### src/rtl/mux_arb_pkg.sv
// -----------------------------------------------------------------------------
// mux_arb_pkg
//   Shared definitions for the four-source round-robin mux arbiter.
//   N_REQ       : number of requesters sharing the mux
//   SEL_W       : width of a source index / mux select
//   arb_state_t : arbiter FSM states (LOCK is reachable only with ARB_LOCK_EN)
//   onehot()    : source index -> one-hot request/grant vector
// -----------------------------------------------------------------------------
package mux_arb_pkg;

  localparam int N_REQ = 4;
  localparam int SEL_W = 2;

  typedef enum logic [1:0] {
    IDLE = 2'd0,  // output register empty
    BUSY = 2'd1,  // output register holds a word
    LOCK = 2'd2   // burst in progress, only the locked source is eligible
  } arb_state_t;

  function automatic logic [N_REQ-1:0] onehot(input logic [SEL_W-1:0] idx);
    logic [N_REQ-1:0] vec;
    vec      = '0;
    vec[idx] = 1'b1;
    return vec;
  endfunction

endpackage

### src/rtl/mux4_rr_arbiter_if.sv
// -----------------------------------------------------------------------------
// mux4_rr_arbiter_if
//   Bundles the four request ports and the registered valid/ready output stage.
//   Parameter DW : width of each source word and of out_data.
//   Signals:
//     req[3:0]        request per source, held with data stable until granted
//     in_data[4*DW]   source words, source i = in_data[i*DW +: DW]
//     in_last[3:0]    last beat of a burst per source (burst lock builds only)
//     gnt[3:0]        one-hot, combinational: source whose word is captured now
//     out_valid       out_data/out_sel hold a word
//     out_ready       consumer accepts the word when out_valid && out_ready
//     out_data[DW]    registered selected word
//     out_sel[1:0]    registered source index of out_data
//   Modports: slave = arbiter side, master = sources + consumer side.
// -----------------------------------------------------------------------------
interface mux4_rr_arbiter_if #(
  parameter int DW = 8
);
  import mux_arb_pkg::*;

  logic [N_REQ-1:0]    req;
  logic [N_REQ*DW-1:0] in_data;
  logic [N_REQ-1:0]    in_last;
  logic [N_REQ-1:0]    gnt;
  logic                out_valid;
  logic                out_ready;
  logic [DW-1:0]       out_data;
  logic [SEL_W-1:0]    out_sel;

  modport slave (
    input  req, in_data, in_last, out_ready,
    output gnt, out_valid, out_data, out_sel
  );

  modport master (
    output req, in_data, in_last, out_ready,
    input  gnt, out_valid, out_data, out_sel
  );

endinterface

### src/rtl/rr_pick4.sv
// -----------------------------------------------------------------------------
// rr_pick4
//   Combinational rotating-priority picker. Priority runs ptr+1, ptr+2, ptr+3,
//   ptr+4 (mod 4), so the last winner ranks lowest.
//   Ports:
//     req[3:0]  in   eligible requests
//     ptr[1:0]  in   index of the previous winner
//     any       out  at least one request present
//     idx[1:0]  out  index of the winning source (0 when any=0)
// -----------------------------------------------------------------------------
module rr_pick4
  import mux_arb_pkg::*;
(
  input  logic [N_REQ-1:0] req,
  input  logic [SEL_W-1:0] ptr,
  output logic             any,
  output logic [SEL_W-1:0] idx
);

  logic [SEL_W-1:0] cand;

  // Walk from lowest to highest priority; the last hit is the winner.
  // NOTE: every always_comb output gets a default first so no path leaves it
  // unassigned, which would otherwise infer a latch.
  always_comb begin
    any  = 1'b0;
    idx  = '0;
    cand = '0;
    for (int k = N_REQ; k >= 1; k--) begin
      cand = ptr + SEL_W'(k);
      if (req[cand]) begin
        any = 1'b1;
        idx = cand;
      end
    end
  end

endmodule

### src/rtl/mux4_rr_arbiter.sv
// -----------------------------------------------------------------------------
// mux4_rr_arbiter
//   Round-robin arbiter sharing one 4:1 data mux between four requesters and
//   capturing the selected word into a registered valid/ready output stage.
//   Parameter DW : data width (default 8).
//   Ports:
//     clk    in  system clock, rising edge
//     rst_n  in  asynchronous active-low reset
//     bus    mux4_rr_arbiter_if.slave (req/in_data/in_last/gnt/out_* signals)
//   Build option: define ARB_LOCK_EN to hold the grant on one source until it
//   presents a beat with in_last=1. Without it in_last is ignored and every
//   beat is re-arbitrated.
// -----------------------------------------------------------------------------
module mux4_rr_arbiter
  import mux_arb_pkg::*;
#(
  parameter int DW = 8
) (
  input  logic                    clk,
  input  logic                    rst_n,
  mux4_rr_arbiter_if.slave        bus
);

  arb_state_t       state_q, state_d, enter_state;
  logic [SEL_W-1:0] rr_ptr;
  logic             out_valid_q;
  logic [DW-1:0]    out_data_q;
  logic [SEL_W-1:0] out_sel_q;

  logic             load, capture, pick_any;
  logic [SEL_W-1:0] pick_idx;
  logic [N_REQ-1:0] elig_req;

  // The output register can take a new word when empty or being drained.
  assign load = !out_valid_q || bus.out_ready;

`ifdef ARB_LOCK_EN
  // While locked, rr_ptr still names the burst owner.
  assign elig_req    = (state_q == LOCK) ? (bus.req & onehot(rr_ptr)) : bus.req;
  assign enter_state = bus.in_last[pick_idx] ? BUSY : LOCK;
`else
  assign elig_req    = bus.req;
  assign enter_state = BUSY;
`endif

  rr_pick4 u_pick (
    .req (elig_req),
    .ptr (rr_ptr),
    .any (pick_any),
    .idx (pick_idx)
  );

  assign capture = load && pick_any;

  // Gated by rst_n so no grant leaks out while reset is held.
  assign bus.gnt       = (rst_n && capture) ? onehot(pick_idx) : '0;
  assign bus.out_valid = out_valid_q;
  assign bus.out_data  = out_data_q;
  assign bus.out_sel   = out_sel_q;

  always_comb begin
    state_d = state_q;
    unique case (state_q)
      IDLE: if (capture) state_d = enter_state;
      BUSY: begin
        if (capture)   state_d = enter_state;
        else if (load) state_d = IDLE;
      end
`ifdef ARB_LOCK_EN
      // An empty load while locked only drops out_valid; the lock persists.
      LOCK: if (capture) state_d = enter_state;
`endif
      default: state_d = IDLE;
    endcase
  end

  // NOTE: state is updated with non-blocking assignments so every register
  // samples pre-edge values regardless of process ordering.
  always_ff @(posedge clk or negedge rst_n) begin
    if (!rst_n) begin
      state_q     <= IDLE;
      rr_ptr      <= 2'd3;
      out_valid_q <= 1'b0;
      out_data_q  <= '0;
      out_sel_q   <= '0;
    end else begin
      state_q <= state_d;
      if (load) out_valid_q <= capture;
      if (capture) begin
        out_data_q <= bus.in_data[int'(pick_idx)*DW +: DW];
        out_sel_q  <= pick_idx;
        rr_ptr     <= pick_idx;
      end
    end
  end

endmodule

### src/flat_wrapper.sv
// flat-port wrapper written by rule: the top's interface ports become plain ports
module mux4_rr_arbiter_flat import mux_arb_pkg::*;
#(
  parameter int DW = 8
)
  (clk, rst_n, bus_req, bus_in_data, bus_in_last, bus_out_ready, bus_gnt, bus_out_valid, bus_out_data, bus_out_sel);
  mux4_rr_arbiter_if #(.DW(DW)) bus_i ();
  input  logic clk;
  input  logic rst_n;
  input wire logic [$bits(bus_i.req)-1:0] bus_req;
  input wire logic [$bits(bus_i.in_data)-1:0] bus_in_data;
  input wire logic [$bits(bus_i.in_last)-1:0] bus_in_last;
  input wire logic [$bits(bus_i.out_ready)-1:0] bus_out_ready;
  output wire logic [$bits(bus_i.gnt)-1:0] bus_gnt;
  output wire logic [$bits(bus_i.out_valid)-1:0] bus_out_valid;
  output wire logic [$bits(bus_i.out_data)-1:0] bus_out_data;
  output wire logic [$bits(bus_i.out_sel)-1:0] bus_out_sel;
  assign bus_i.req = bus_req;
  assign bus_i.in_data = bus_in_data;
  assign bus_i.in_last = bus_in_last;
  assign bus_i.out_ready = bus_out_ready;
  assign bus_gnt = bus_i.gnt;
  assign bus_out_valid = bus_i.out_valid;
  assign bus_out_data = bus_i.out_data;
  assign bus_out_sel = bus_i.out_sel;
  mux4_rr_arbiter #(.DW(DW)) u_core (.clk(clk), .rst_n(rst_n), .bus(bus_i));
endmodule
### config.mk
export PLATFORM = ihp-sg13g2
export DESIGN_NAME = mux4_rr_arbiter_flat
export DESIGN_NICKNAME = d
export VERILOG_FILES = /design/src/rtl/mux_arb_pkg.sv /design/src/rtl/mux4_rr_arbiter_if.sv /design/src/rtl/rr_pick4.sv /design/src/rtl/mux4_rr_arbiter.sv /design/src/flat_wrapper.sv
export SDC_FILE = /design/constraint.sdc
export NUM_CORES = 1
export LEC_CHECK = 0
export BUFFER_PORTS_ARGS = -buffer_cell sg13g2_buf_4
export CAP_MARGIN = 20
export CELL_PAD_IN_SITES_DETAIL_PLACEMENT = 2
export CELL_PAD_IN_SITES_GLOBAL_PLACEMENT = 2
export CORE_MARGIN = 20
export CORE_UTILIZATION = 28
export DETAILED_ROUTE_END_ITERATION = 6
export PLACE_DENSITY = 0.85
export SETUP_SLACK_MARGIN = 0.02
export SLEW_MARGIN = 10
export SYNTH_ARGS = -nofsm -noshare
export SYNTH_HDL_FRONTEND = slang
export SYNTH_SLANG_ARGS = --single-unit
### constraint.sdc
create_clock -name clk -period 2.9 [get_ports clk]
set_clock_uncertainty 0.1 [all_clocks]
set_input_delay 0.29 -clock clk [delete_from_list [all_inputs] [get_ports clk]]
set_output_delay 0.29 -clock clk [all_outputs]
set_load 0.005 [all_outputs]
Yosys cells after proc, flatten, opt, wreduce, memory -nomap -nowiden
Cells that the tools add are included.

Flip-flop bits (word level): 13. Bits of input ports: 43. Output and inout bits: 15. Word-level logic and storage cells: 38.

$add $sub $neg: 3. $lt $le $gt $ge: 6. Shift operators: 1. Muxes and demuxes: 19. Reduce and logical (&&, ||, !) cells: 5.

Operator list (number): $shiftx 32x6->8 (1); $lt 2x3->1 const B (5); $mux 1 (9); $bmux 1 s2 (4); $mux 2 (4); $add 2x2->2 const B (2); $mux 4 (1); $logic_and 1x1->1 (3); $add 2x1->2 const B (1); $demux 1 s2 (1); $ge 2x1->1 const B (1); $logic_not 1->1 (1); $logic_or 1x1->1 (1).

Longest topological paths before layout
Gate-level depths: netlist of run 1.

Depth after elaboration: 11. Depth in mapped cells: 8. Gate-level depth less buffers: 5.

Modules after synthesis
A second synthesis of run 1 with hierarchy kept.

Cell total of the unflattened synthesis: 65. Area, all modules: 1466.0 um^2.

By module, submodules not included: mux4_rr_arbiter (times used 1, cells each 50, area each 1324.5 um^2, sequential area each 636.9 um^2); rr_pick4 (times used 1, cells each 15, area each 141.5 um^2, sequential area each 0.0 um^2).

Least setup slack after synthesis of run 1
No wires, ideal clock.

Path type: input to output. Start: in bus_req[3]. End: out bus_gnt[0]. Arrival time: 0.884 ns. Data required time: 2.510 ns. Path slack: 1.626 ns. Stages: 6. Buffers on the path: 3. Cell sequence: o21ai_1 -> buf_2 -> nand3_1 -> buf_8 -> buf_16 -> nor3_1.

Word-level cells in the longest chain between the ends: 11. Elaborated cells between the ends (all ways): 24. Classes of those cells: 2 x order compare; 19 x mux; 3 x reduce/logical.

RTL lines: from (decl) (RTL line flat_wrapper.sv:10) `input wire logic [$bits(bus_i.req)-1:0] bus_req;`; $bmux 1 s2 (RTL line rr_pick4.sv:31) `if (req[cand]) begin`; $mux 1 (implied by the code) (RTL line rr_pick4.sv:31); $mux 2 (4 in series) (RTL line rr_pick4.sv:31); $lt 2x3->1 (implied by the code) or $ge 2x1->1 (tied branches) (RTL line mux_arb_pkg.sv:23) `vec[idx] = 1'b1;`; $logic_and 1x1->1 (implied by the code) (RTL line mux_arb_pkg.sv:23); $mux 1 (implied by the code) (RTL line mux_arb_pkg.sv:23); $demux 1 s2 (RTL line mux_arb_pkg.sv:23); $mux 4 (*) (RTL line mux4_rr_arbiter.sv:56) `assign bus.gnt = (rst_n && capture) ? onehot(pick_idx) : '0;`; to (decl) (RTL line flat_wrapper.sv:14) `output wire logic [$bits(bus_i.gnt)-1:0] bus_gnt;`.

Mark *: on every way between the ends. The rest lies on a longest branch, timed or not. The select of a mux whose other input is x is not followed.

Final worst setup path of run 1
Start: in bus_req[3]. End: out bus_gnt[2].

The elaborated chain is that of the path after synthesis.

==> results of run 1 <==
-- power by group through the flow --
stage	Clock (mW)	Sequential, mW	Combinational [mW]
after floorplan	0	0.314	0.118
after global routing	0.0830	0.319	0.219
final	0.0770	0.316	0.198
after detailed placement	0	0.317	0.200
after CTS	0.0774	0.316	0.201
after global placement	0	0.316	0.197
-- sequential cells by signal (all words and copies together) (netlist names) --
register / count
u_core.rr_ptr: 2
u_core.bus.out_valid: 1
u_core.bus.out_data: 8
u_core.bus.out_sel: 2
-- routing by layer --
layer	track usage, %	wire length (um)	vias to the layer above
Metal5	0	0	-
Metal4	0	13	0
Metal3	7.76	2070	2
Metal2	13.6	2840	425
Metal1	-	-	508
-- cells by family after synthesis --
group | share of synthesized area [%]
and+or+nand+nor | 27.5
AOI/OAI and AO/OA | 23.2
DFF | 39.6
buffers and inverters | 9.70
-- synth_stat cells, drive strengths merged --
master,instances
nand2b,3
inv,1
nand3,1
a221oi,8
nand2,4
a21o,3
nor2b,1
a22oi,16
a21oi,2
nor2,15
dfrbpq,13
and2,18
buf,8
o21ai,3
nor3,4
and3,1
or2,4
-- area by class of cell --
type | count | area [um^2]
multi-input combinational | 83 | 816
clock inverter | 1 | 5.44
inverter | 1 | 5.44
timing repair buffer | 62 | 835
clock buffer | 3 | 43.5
fill | 371 | 3070
sequential | 13 | 637
-- metrics by stage --
step / std cells / total power [mW] / setup slack [ns]
2_1_floorplan: 105 / 0.432 / 1.63
3_3_place_gp: 159 / 0.512 / 1.17
3_5_place_dp: 159 / 0.517 / 1.12
4_1_cts: 163 / 0.594 / 1.26
5_1_grt: 163 / 0.621 / 1.11
6_report: 163 / 0.590 / 1.27
-- critical path, delay by kind of cell --
family,cells,cell delay (ns)
compound gates,1,0.23
simple gates,2,0.52
buf+inv,2,0.19
-- worst min path at each step --
stage / from / end / slack, ns / cells past startpoint
after floorplan: u_core.rr_ptr[0] / u_core.rr_ptr[0] / 0.17 / 2
after global placement: u_core.rr_ptr[0] / u_core.rr_ptr[0] / 0.19 / 2
after detailed placement: u_core.bus.out_data[3] / u_core.bus.out_data[3] / 0.21 / 2
after CTS: rst_n / u_core.bus.out_sel[1] / 0.22 / 1
after global routing: rst_n / u_core.bus.out_sel[1] / 0.21 / 1
final: u_core.rr_ptr[0] / u_core.rr_ptr[0] / 0.21 / 2
==> impl_metrics.toml, run 1 <==
[status]
status = "complete, no violations"

[sta]
tns_ns = 0
slew_headroom_pct = 87.8
hold_violations = 0
fmax_mhz = 613
holdWs_ns = 0.214
worst_slew_pin_slew_ns = 0.306
rsz0062_at_grt = "no"
fin_crit_sh_pct = 56.3
setup_viol_count_final = 0
slew_violations = 0
finalCriticalPeriod_ns = 1.63
drv_fanout = 0

[power]
ir_drop_v = 0.00142
power_frac_comb_pct = 33.5
powerDensity_nw_per_um2 = 252
p_switching_uw = 145
p_leak_nw = 204
p_clk_share_pct = 13.0
seqPwrFrac_pct = 53.4
internal-power_uw = 445
swShare_pct = 24.5

[floorplan]
die_x_um = 116
nWellTaps = 0
fp.dieArea_um2 = 13400
start_util_pct = 29.7
core_um2 = 5410
ios = 58
num_rows = 19
fp.dieH_um = 116

[yosys]
synth_top_cell_by_area = "dfrbpq_1"
synth_cells = 105
synth_seq_area_share_pct = 39.6
synthTopCellsByArea = "dfrbpq_1 40%, a22oi_1 11%, and2_1 10%"
yosysWarnings = 1
syn_area_per_cell_um2 = 15.3
ys_ff_latch = 13
syn-num-nets = 148
synth_top_area_share_pct = 39.6
ys_types = 21
netlist_area_um2 = 1610

[setup_path]
required_ns = 2.51
crit_end = "bus_gnt[2]"
r2r-end = "u_core.bus.out_data[2]"
arrival_ns = 1.24
crit_chain = "buf_4 -> o21ai_1 -> nand3_1 -> nor3_1 -> buf_4"
slowest_delay_ns = 0.34
cp-start-kind = "primary input"
cpMostUsedCell = "buf_4"
cp_max_fo = 7
worstReg2RegStart = "u_core.rr_ptr[0]"
end_kind = "output pin"
crit_start = "bus_req[3]"
cpMaxStageDelayCell = "nand3_1"
r2r_slack_ns = 1.45
r2r_cells = 7
critical_path_class = "primary input to output pin"

[finish]
fin_area_um2 = 2340
layout.nets = 207
final_common_cell = "buf_4"
antenna_cells = 0
drive_gt1_share_pct = 36.2
utilization_pct = 43.3
area_delta_synth_final_pct = 45.5
layout_common_cells = "56 x buf_4, 18 x and2_1, 16 x a22oi_1, 13 x dfrbpq_1, 12 x nor2_1"

[clocking]
cts_resized = 0
cts_made_buffers = 3
clk_latency_ns = 0.18
cts_root_buffer = "buf_4"
h-tree-depth = 1
cts.sinks = 13
tritoncts = "built"
cts_setup_buffers = 0
holdBufCountCts = 0
clock_path_buffers = 2
clk_pin_slew_ns = 0.05

[detailed_routing]
vias_per_cell = 5.74
post_drt_wl_per_cell_um = 30.2
wl_mm = 4.92
postRouteAntennaNets = 0
vias = 935
drt_iter0_markers = 31
dr.pass1.iters = 3
drc = 0

[placement]
port_buffers = 53
hpwl_mm = 4.34
dpl_cell_area_um2 = 2290
place_congestion = 0.534

[global_routing]
grt_overflow = 0
track_usage_pct = 5.15
antenna_found_initial = 0
grt_pass1_wl_mm = 7.63
grt_pass1_vias = 1086
grt_max_degree = 9

[job]
drv_cap = 0

[min_path]
hold_path.class = "flop to flop"
(Power assumes the default switching activity.)
==> run 2: changes to the inputs <==
- ABC_AREA: default -> 1
- CORE_ASPECT_RATIO: default -> 0.6
- CORE_UTILIZATION: 28 -> 27
- PLACE_DENSITY: 0.85 -> 0.81
- clock period: 2.9 -> 1.6 ns (I/O delays scaled with it)
==> run 2 against run 1 <==
  * The run now ends with negative setup slack unresolved
  * Design area rose by 31%
  * Area after synthesis rose by 20%
  * Critical path depth rose by 8
  * Core utilization rose by 3.4 points
  * First-iteration DRC count rose by 52%
  * Wire length rose by 48%
  * Sequential share of layout area fell by 6.4 points
  * Worst setup slack got worse by 1.3 ns
  * Non-clock buffer count rose by 28
  * Final cell count rose by 45%
  * Synthesized cell count rose by 43%
  * Worst hold slack got worse by 0.13 ns
==> impl_metrics.toml, run 2 <==
[finish]
area_delta_synth_final_pct = 59.2
layout_common_cells = "59 x buf_4, 27 x nand3_1, 26 x buf_1, 17 x nand2_2, 16 x nand2_1"
drive_gt1_share_pct = 44.7
largest_register_ffs = 8
regArea_um2 = 639
final_common_cell = "buf_4"
multi_input_area_um2 = 1200
antenna_cells = 0
nFillCells = 451
utilization_pct = 46.7
layout.nets = 281

[clocking]
holdBufCountCts = 0
cts.sinks = 13
cts_root_buffer = "buf_4"
clk_pin_slew_ns = 0.06
tritoncts = "built"
h-tree-depth = 1
clk_latency_ns = 0.18
clock_path_buffers = 2
cts_made_buffers = 3

[global_routing]
grt_pass1_wl_mm = 10.4
grt_max_degree = 9
antenna_found_initial = 0
grt_pass1_vias = 1427
grt_overflow = 0
track_usage_pct = 6.08

[sta]
worst_slew_pin_slew_ns = 0.191
rsz0062_at_grt = "yes"
worst_slack_ns = -0.0478
slew_violations = 0
slew_headroom_pct = 92.4
fin_crit_sh_pct = 103
setup_viol_count_final = 7
finalCriticalPeriod_ns = 1.65
fmax_mhz = 607
hold_violations = 0
drv_fanout = 0

[floorplan]
start_util_pct = 29.4
fp.dieH_um = 106
die_x_um = 149
core_um2 = 6590
fp.dieArea_um2 = 15800
num_rows = 16
ios = 58
nWellTaps = 0

[yosys]
yosysWarnings = 1
syn_area_per_cell_um2 = 12.9
synthFlopType = "dfrbpq_1"
synth_top_area_share_pct = 32.9
synth_seq_area_share_pct = 32.9
ys_types = 25
syn-num-nets = 193
synthTopCellsByArea = "dfrbpq_1 33%, nand3_1 13%, nand2_1 8.6%"
synth_cells = 150
synth_most_common_cell = "nand3_1"
synthTopCellsByCount = "27 x nand3_1, 23 x nand2_1, 13 x dfrbpq_1, 13 x nor2b_1"
synth_top_cell_by_area = "dfrbpq_1"
ys_ff_latch = 13
netlist_area_um2 = 1930

[setup_path]
arrival_ns = 1.39
critical_path_class = "flop to output pin"
end_kind = "output pin"
cp-start-kind = "flop"
required_ns = 1.34
cp_max_fo = 8

[detailed_routing]
post_drt_wl_per_cell_um = 30.8
vias_per_cell = 5.38
postRouteAntennaNets = 0
wl_mm = 7.30
dr.pass1.iters = 4
vias = 1274
drt_iter0_markers = 47
drc = 0

[placement]
hpwl_mm = 5.76
place_congestion = 0.578
port_buffers = 53

[job]
drv_cap = 0

[min_path]
hold_path.class = "primary input to async pin"

[status]
violations = "negative setup slack"
status = "finished with violations"
run 2: cell count changes in the layout (fill, tap and decap cells not counted), sizes merged, moves of 9 or more:
cell,delta
nor2b,+15
a22oi,-16
nand2,+29
nand3,+26
buf,+28
a21oi,+9
and2,-16
run 2: metrics by stage:
step / setup TNS (ns) / worst slack, ns / hold WS (ns) / cell area (um^2) / std cells
2_1_floorplan: 0 / 0.347 / 0.157 / 1930 / 150
3_3_place_gp: 0 / 0.0905 / 0.183 / 2730 / 210
3_5_place_dp: 0 / 0.0171 / 0.204 / 2730 / 210
4_1_cts: 0 / 0.0132 / 0.0775 / 2900 / 223
5_1_grt: -1.44 / -0.150 / 0.0739 / 3080 / 237
6_report: -0.175 / -0.0478 / 0.0820 / 3080 / 237
run 2: cell type report:
type | count | share of cell area (%)
clock inverters | 1 | 0.177
multi-input cells | 122 | 39.1
inverters | 8 | 1.83
clock buffers | 3 | 1.41
flip-flops and latches | 13 | 20.7
repair buffers | 90 | 36.8
run 2: cell families (layout without fill, tap and decap cells):
kind of cell,Yosys count,count (layout),synth area share [%]
compound gates,15,15,7.69
xor+xnor,2,2,1.50
flops,13,13,32.9
buf+inv,15,102,8.26
simple gates,105,105,49.6
run 2: critical path: stages (launching register included):
cell and delay [ns]:
dfrbpq_2 0.21, buf_8 0.09, inv_8 0.03, nand2_1 0.07, nand2_2 0.09, nand2b_2 0.05
nand2_1 0.07, nand2_2 0.07, nand2_2 0.07, nand2_2 0.04, nand2_2 0.10, buf_2 0.11
nor3_2 0.10, buf_4 0.11
run 2: repair_timing:
action / 4_1_cts / 5_1_grt
cloned: 0 / 0
pin swaps: 1 / 17
endpoints found under the setup margin: 9 / 13
gates resized for setup: 8 / 16
setup buffers: 9 / 14
run 2: worst paths after layout:
path / from / to / slack (ns) / cells past startpoint
max: u_core.rr_ptr[0] / bus_gnt[0] / -0.05 / 13
min: rst_n / u_core.rr_ptr[0] / 0.08 / 1
max reg2reg: u_core.rr_ptr[0] / u_core.bus.out_data[4] / -0.04 / 16
min reg2reg: u_core.bus.out_sel[0] / u_core.bus.out_sel[0] / 0.21 / 2
max in group asynchronous: rst_n / u_core.bus.out_data[5] / 0.91 / 3
min in group clk: bus_out_ready / u_core.bus.out_valid / 0.14 / 3
run 2: routing by layer:
layer	vias up	wire, um	GRT usage (%)
Metal1	671	-	-
Metal2	596	3970	14.5
Metal3	7	3270	10.4
Metal5	-	0	0
Metal4	0	52	0
Power of run 2 is left out: the tool's default activity adds up to more than one toggle a clock period on the data nets, which glitch-free logic cannot reach.
==> run 3: changes to the inputs <==
- ABC_AREA: 1 -> default
- CORE_ASPECT_RATIO: 0.6 -> default
- CORE_UTILIZATION: 27 -> 26
- PLACE_DENSITY: 0.81 -> 0.8
==> run 3 against run 2 <==
  * The run now ends clean
  * Core utilization down 6.4 points
  * First-iteration DRC count down 38%
  * Flip-flop and latch count unchanged
  * Final cell count down 29%
  * Count of clock-buffer cells in the layout unchanged
  * Global-route usage down 1.2 points
  * Via count down 28%
  * Non-clock buffer count down 23
  * Fmax up 14%
  * Critical endpoint is now bus_gnt[1]
==> impl_metrics.toml, run 3 (synthesis results as in run 1) <==
[sta]
rsz0062_at_grt = "no"
fin_crit_sh_pct = 90.5
drv_fanout = 0
tns_ns = 0
fmax_mhz = 691
slew_headroom_pct = 91.3
slew_violations = 0
worst_slew_pin_slew_ns = 0.218
setup_viol_count_final = 0
finalCriticalPeriod_ns = 1.45
hold_violations = 0

[global_routing]
grt_pass1_wl_mm = 7.39
antenna_found_initial = 0
grt_pass1_vias = 1037
grt_overflow = 0
grt_max_degree = 9
track_usage_pct = 4.93

[setup_path]
slowest_delay_ns = 0.21
required_ns = 1.34
end_kind = "output pin"
critical_path_class = "flop to output pin"
cpMaxStageDelayCell = "dfrbpq_1"
cp_max_fo = 8
arrival_ns = 1.19
cpMostUsedCell = "and2_1"
cp-start-kind = "flop"
crit_chain = "nand2_1 -> a21o_1 -> and2_1 -> and2_1 -> nor3_1 -> buf_4"
r2r_cells = 7

[floorplan]
fp.dieArea_um2 = 14100
fp.dieH_um = 119
nWellTaps = 0
ios = 58
core_um2 = 5910
num_rows = 20
start_util_pct = 27.2
die_x_um = 119

[detailed_routing]
drc = 0
vias = 920
post_drt_wl_per_cell_um = 29.7
wl_mm = 4.99
drt_iter0_markers = 29
vias_per_cell = 5.48
dr.pass1.iters = 4
postRouteAntennaNets = 0

[finish]
regArea_um2 = 637
nFillCells = 410
final_common_cell = "buf_4"
area_delta_synth_final_pct = 48.4
largest_register_ffs = 8
drive_gt1_share_pct = 36.3
antenna_cells = 0
fin_area_um2 = 2390
layout.nets = 212
multi_input_area_um2 = 816
utilization_pct = 40.4
layout_common_cells = "57 x buf_4, 18 x and2_1, 16 x a22oi_1, 13 x dfrbpq_1"

[clocking]
h-tree-depth = 1
holdBufCountCts = 0
clk_pin_slew_ns = 0.05
clock_path_buffers = 2
cts_root_buffer = "buf_4"
tritoncts = "built"
cts.sinks = 13
cts_made_buffers = 3
clk_latency_ns = 0.18

[power]
ir_drop_v = 0.00164
p_leak_nw = 234
powerDensity_nw_per_um2 = 454

[placement]
hpwl_mm = 4.46
place_congestion = 0.541
port_buffers = 53
dpl_cell_area_um2 = 2300

[min_path]
hold_path.class = "primary input to async pin"

[status]
status = "complete, no violations"

[job]
drv_cap = 0
[run 3: what timing repair did]
action | CTS | global route
gates resized for setup | 0 | 0
endpoints found under the hold margin | 0 | 0
endpoints found under the setup margin | 0 | 1
setup buffers | 0 | 4
[run 3: worst max-delay path: cells and delay by family (launching register included)]
family / cells / cell delay, ns
AND/OR/NAND/NOR: 4 / 0.54
AO/OA/AOI/OAI: 1 / 0.13
buffers and inverters: 1 / 0.13
flip-flops: 1 / 0.21
[run 3: path summary, 6_finish.rpt]
kind                       slack (ns)                     end             start
max                              0.15              bus_gnt[1]  u_core.rr_ptr[0]
min                              0.09  u_core.bus.out_data[3]             rst_n
max reg2reg                      0.23  u_core.bus.out_data[4]  u_core.rr_ptr[0]
min reg2reg                      0.21        u_core.rr_ptr[0]  u_core.rr_ptr[0]
max in group asynchronous        1.03  u_core.bus.out_data[7]             rst_n
min in group clk                 0.11    u_core.bus.out_valid     bus_out_ready
[run 3: layer usage]
layer	up-vias	global-route usage, %	wire, um
Metal2	397	14.0	3040
Metal4	0	0	36
Metal3	6	6.71	1910
Metal1	517	-	-
Metal5	-	0	0
[run 3: area by class of cell]
| cell class | instances | area share (%) |
|---|---|---|
| Clock buffer | 3 | 1.82 |
| Sequential cell | 13 | 26.7 |
| Timing Repair Buffer | 67 | 36.9 |
| Clock inverter | 1 | 0.228 |
| Inverter | 1 | 0.228 |
| Multi-Input combinational cell | 83 | 34.2 |
[run 3: power breakdown]
part / total, mW / internal (mW) / switching (mW)
clock network: 0.137 / 0.0709 / 0.0654
registers: 0.569 / 0.539 / 0.0299
logic: 0.379 / 0.210 / 0.169
[run 3: per-stage QoR]
stage / setup WS, ns / total power, mW / std cells / hold slack (ns)
2_1_floorplan: 0.580 / 0.783 / 105 / 0.157
3_3_place_gp: 0.138 / 0.932 / 160 / 0.197
3_5_place_dp: 0.0852 / 0.946 / 160 / 0.203
4_1_cts: 0.116 / 1.08 / 164 / 0.0859
5_1_grt: 0.0508 / 1.15 / 168 / 0.0804
6_report: 0.152 / 1.08 / 168 / 0.0887
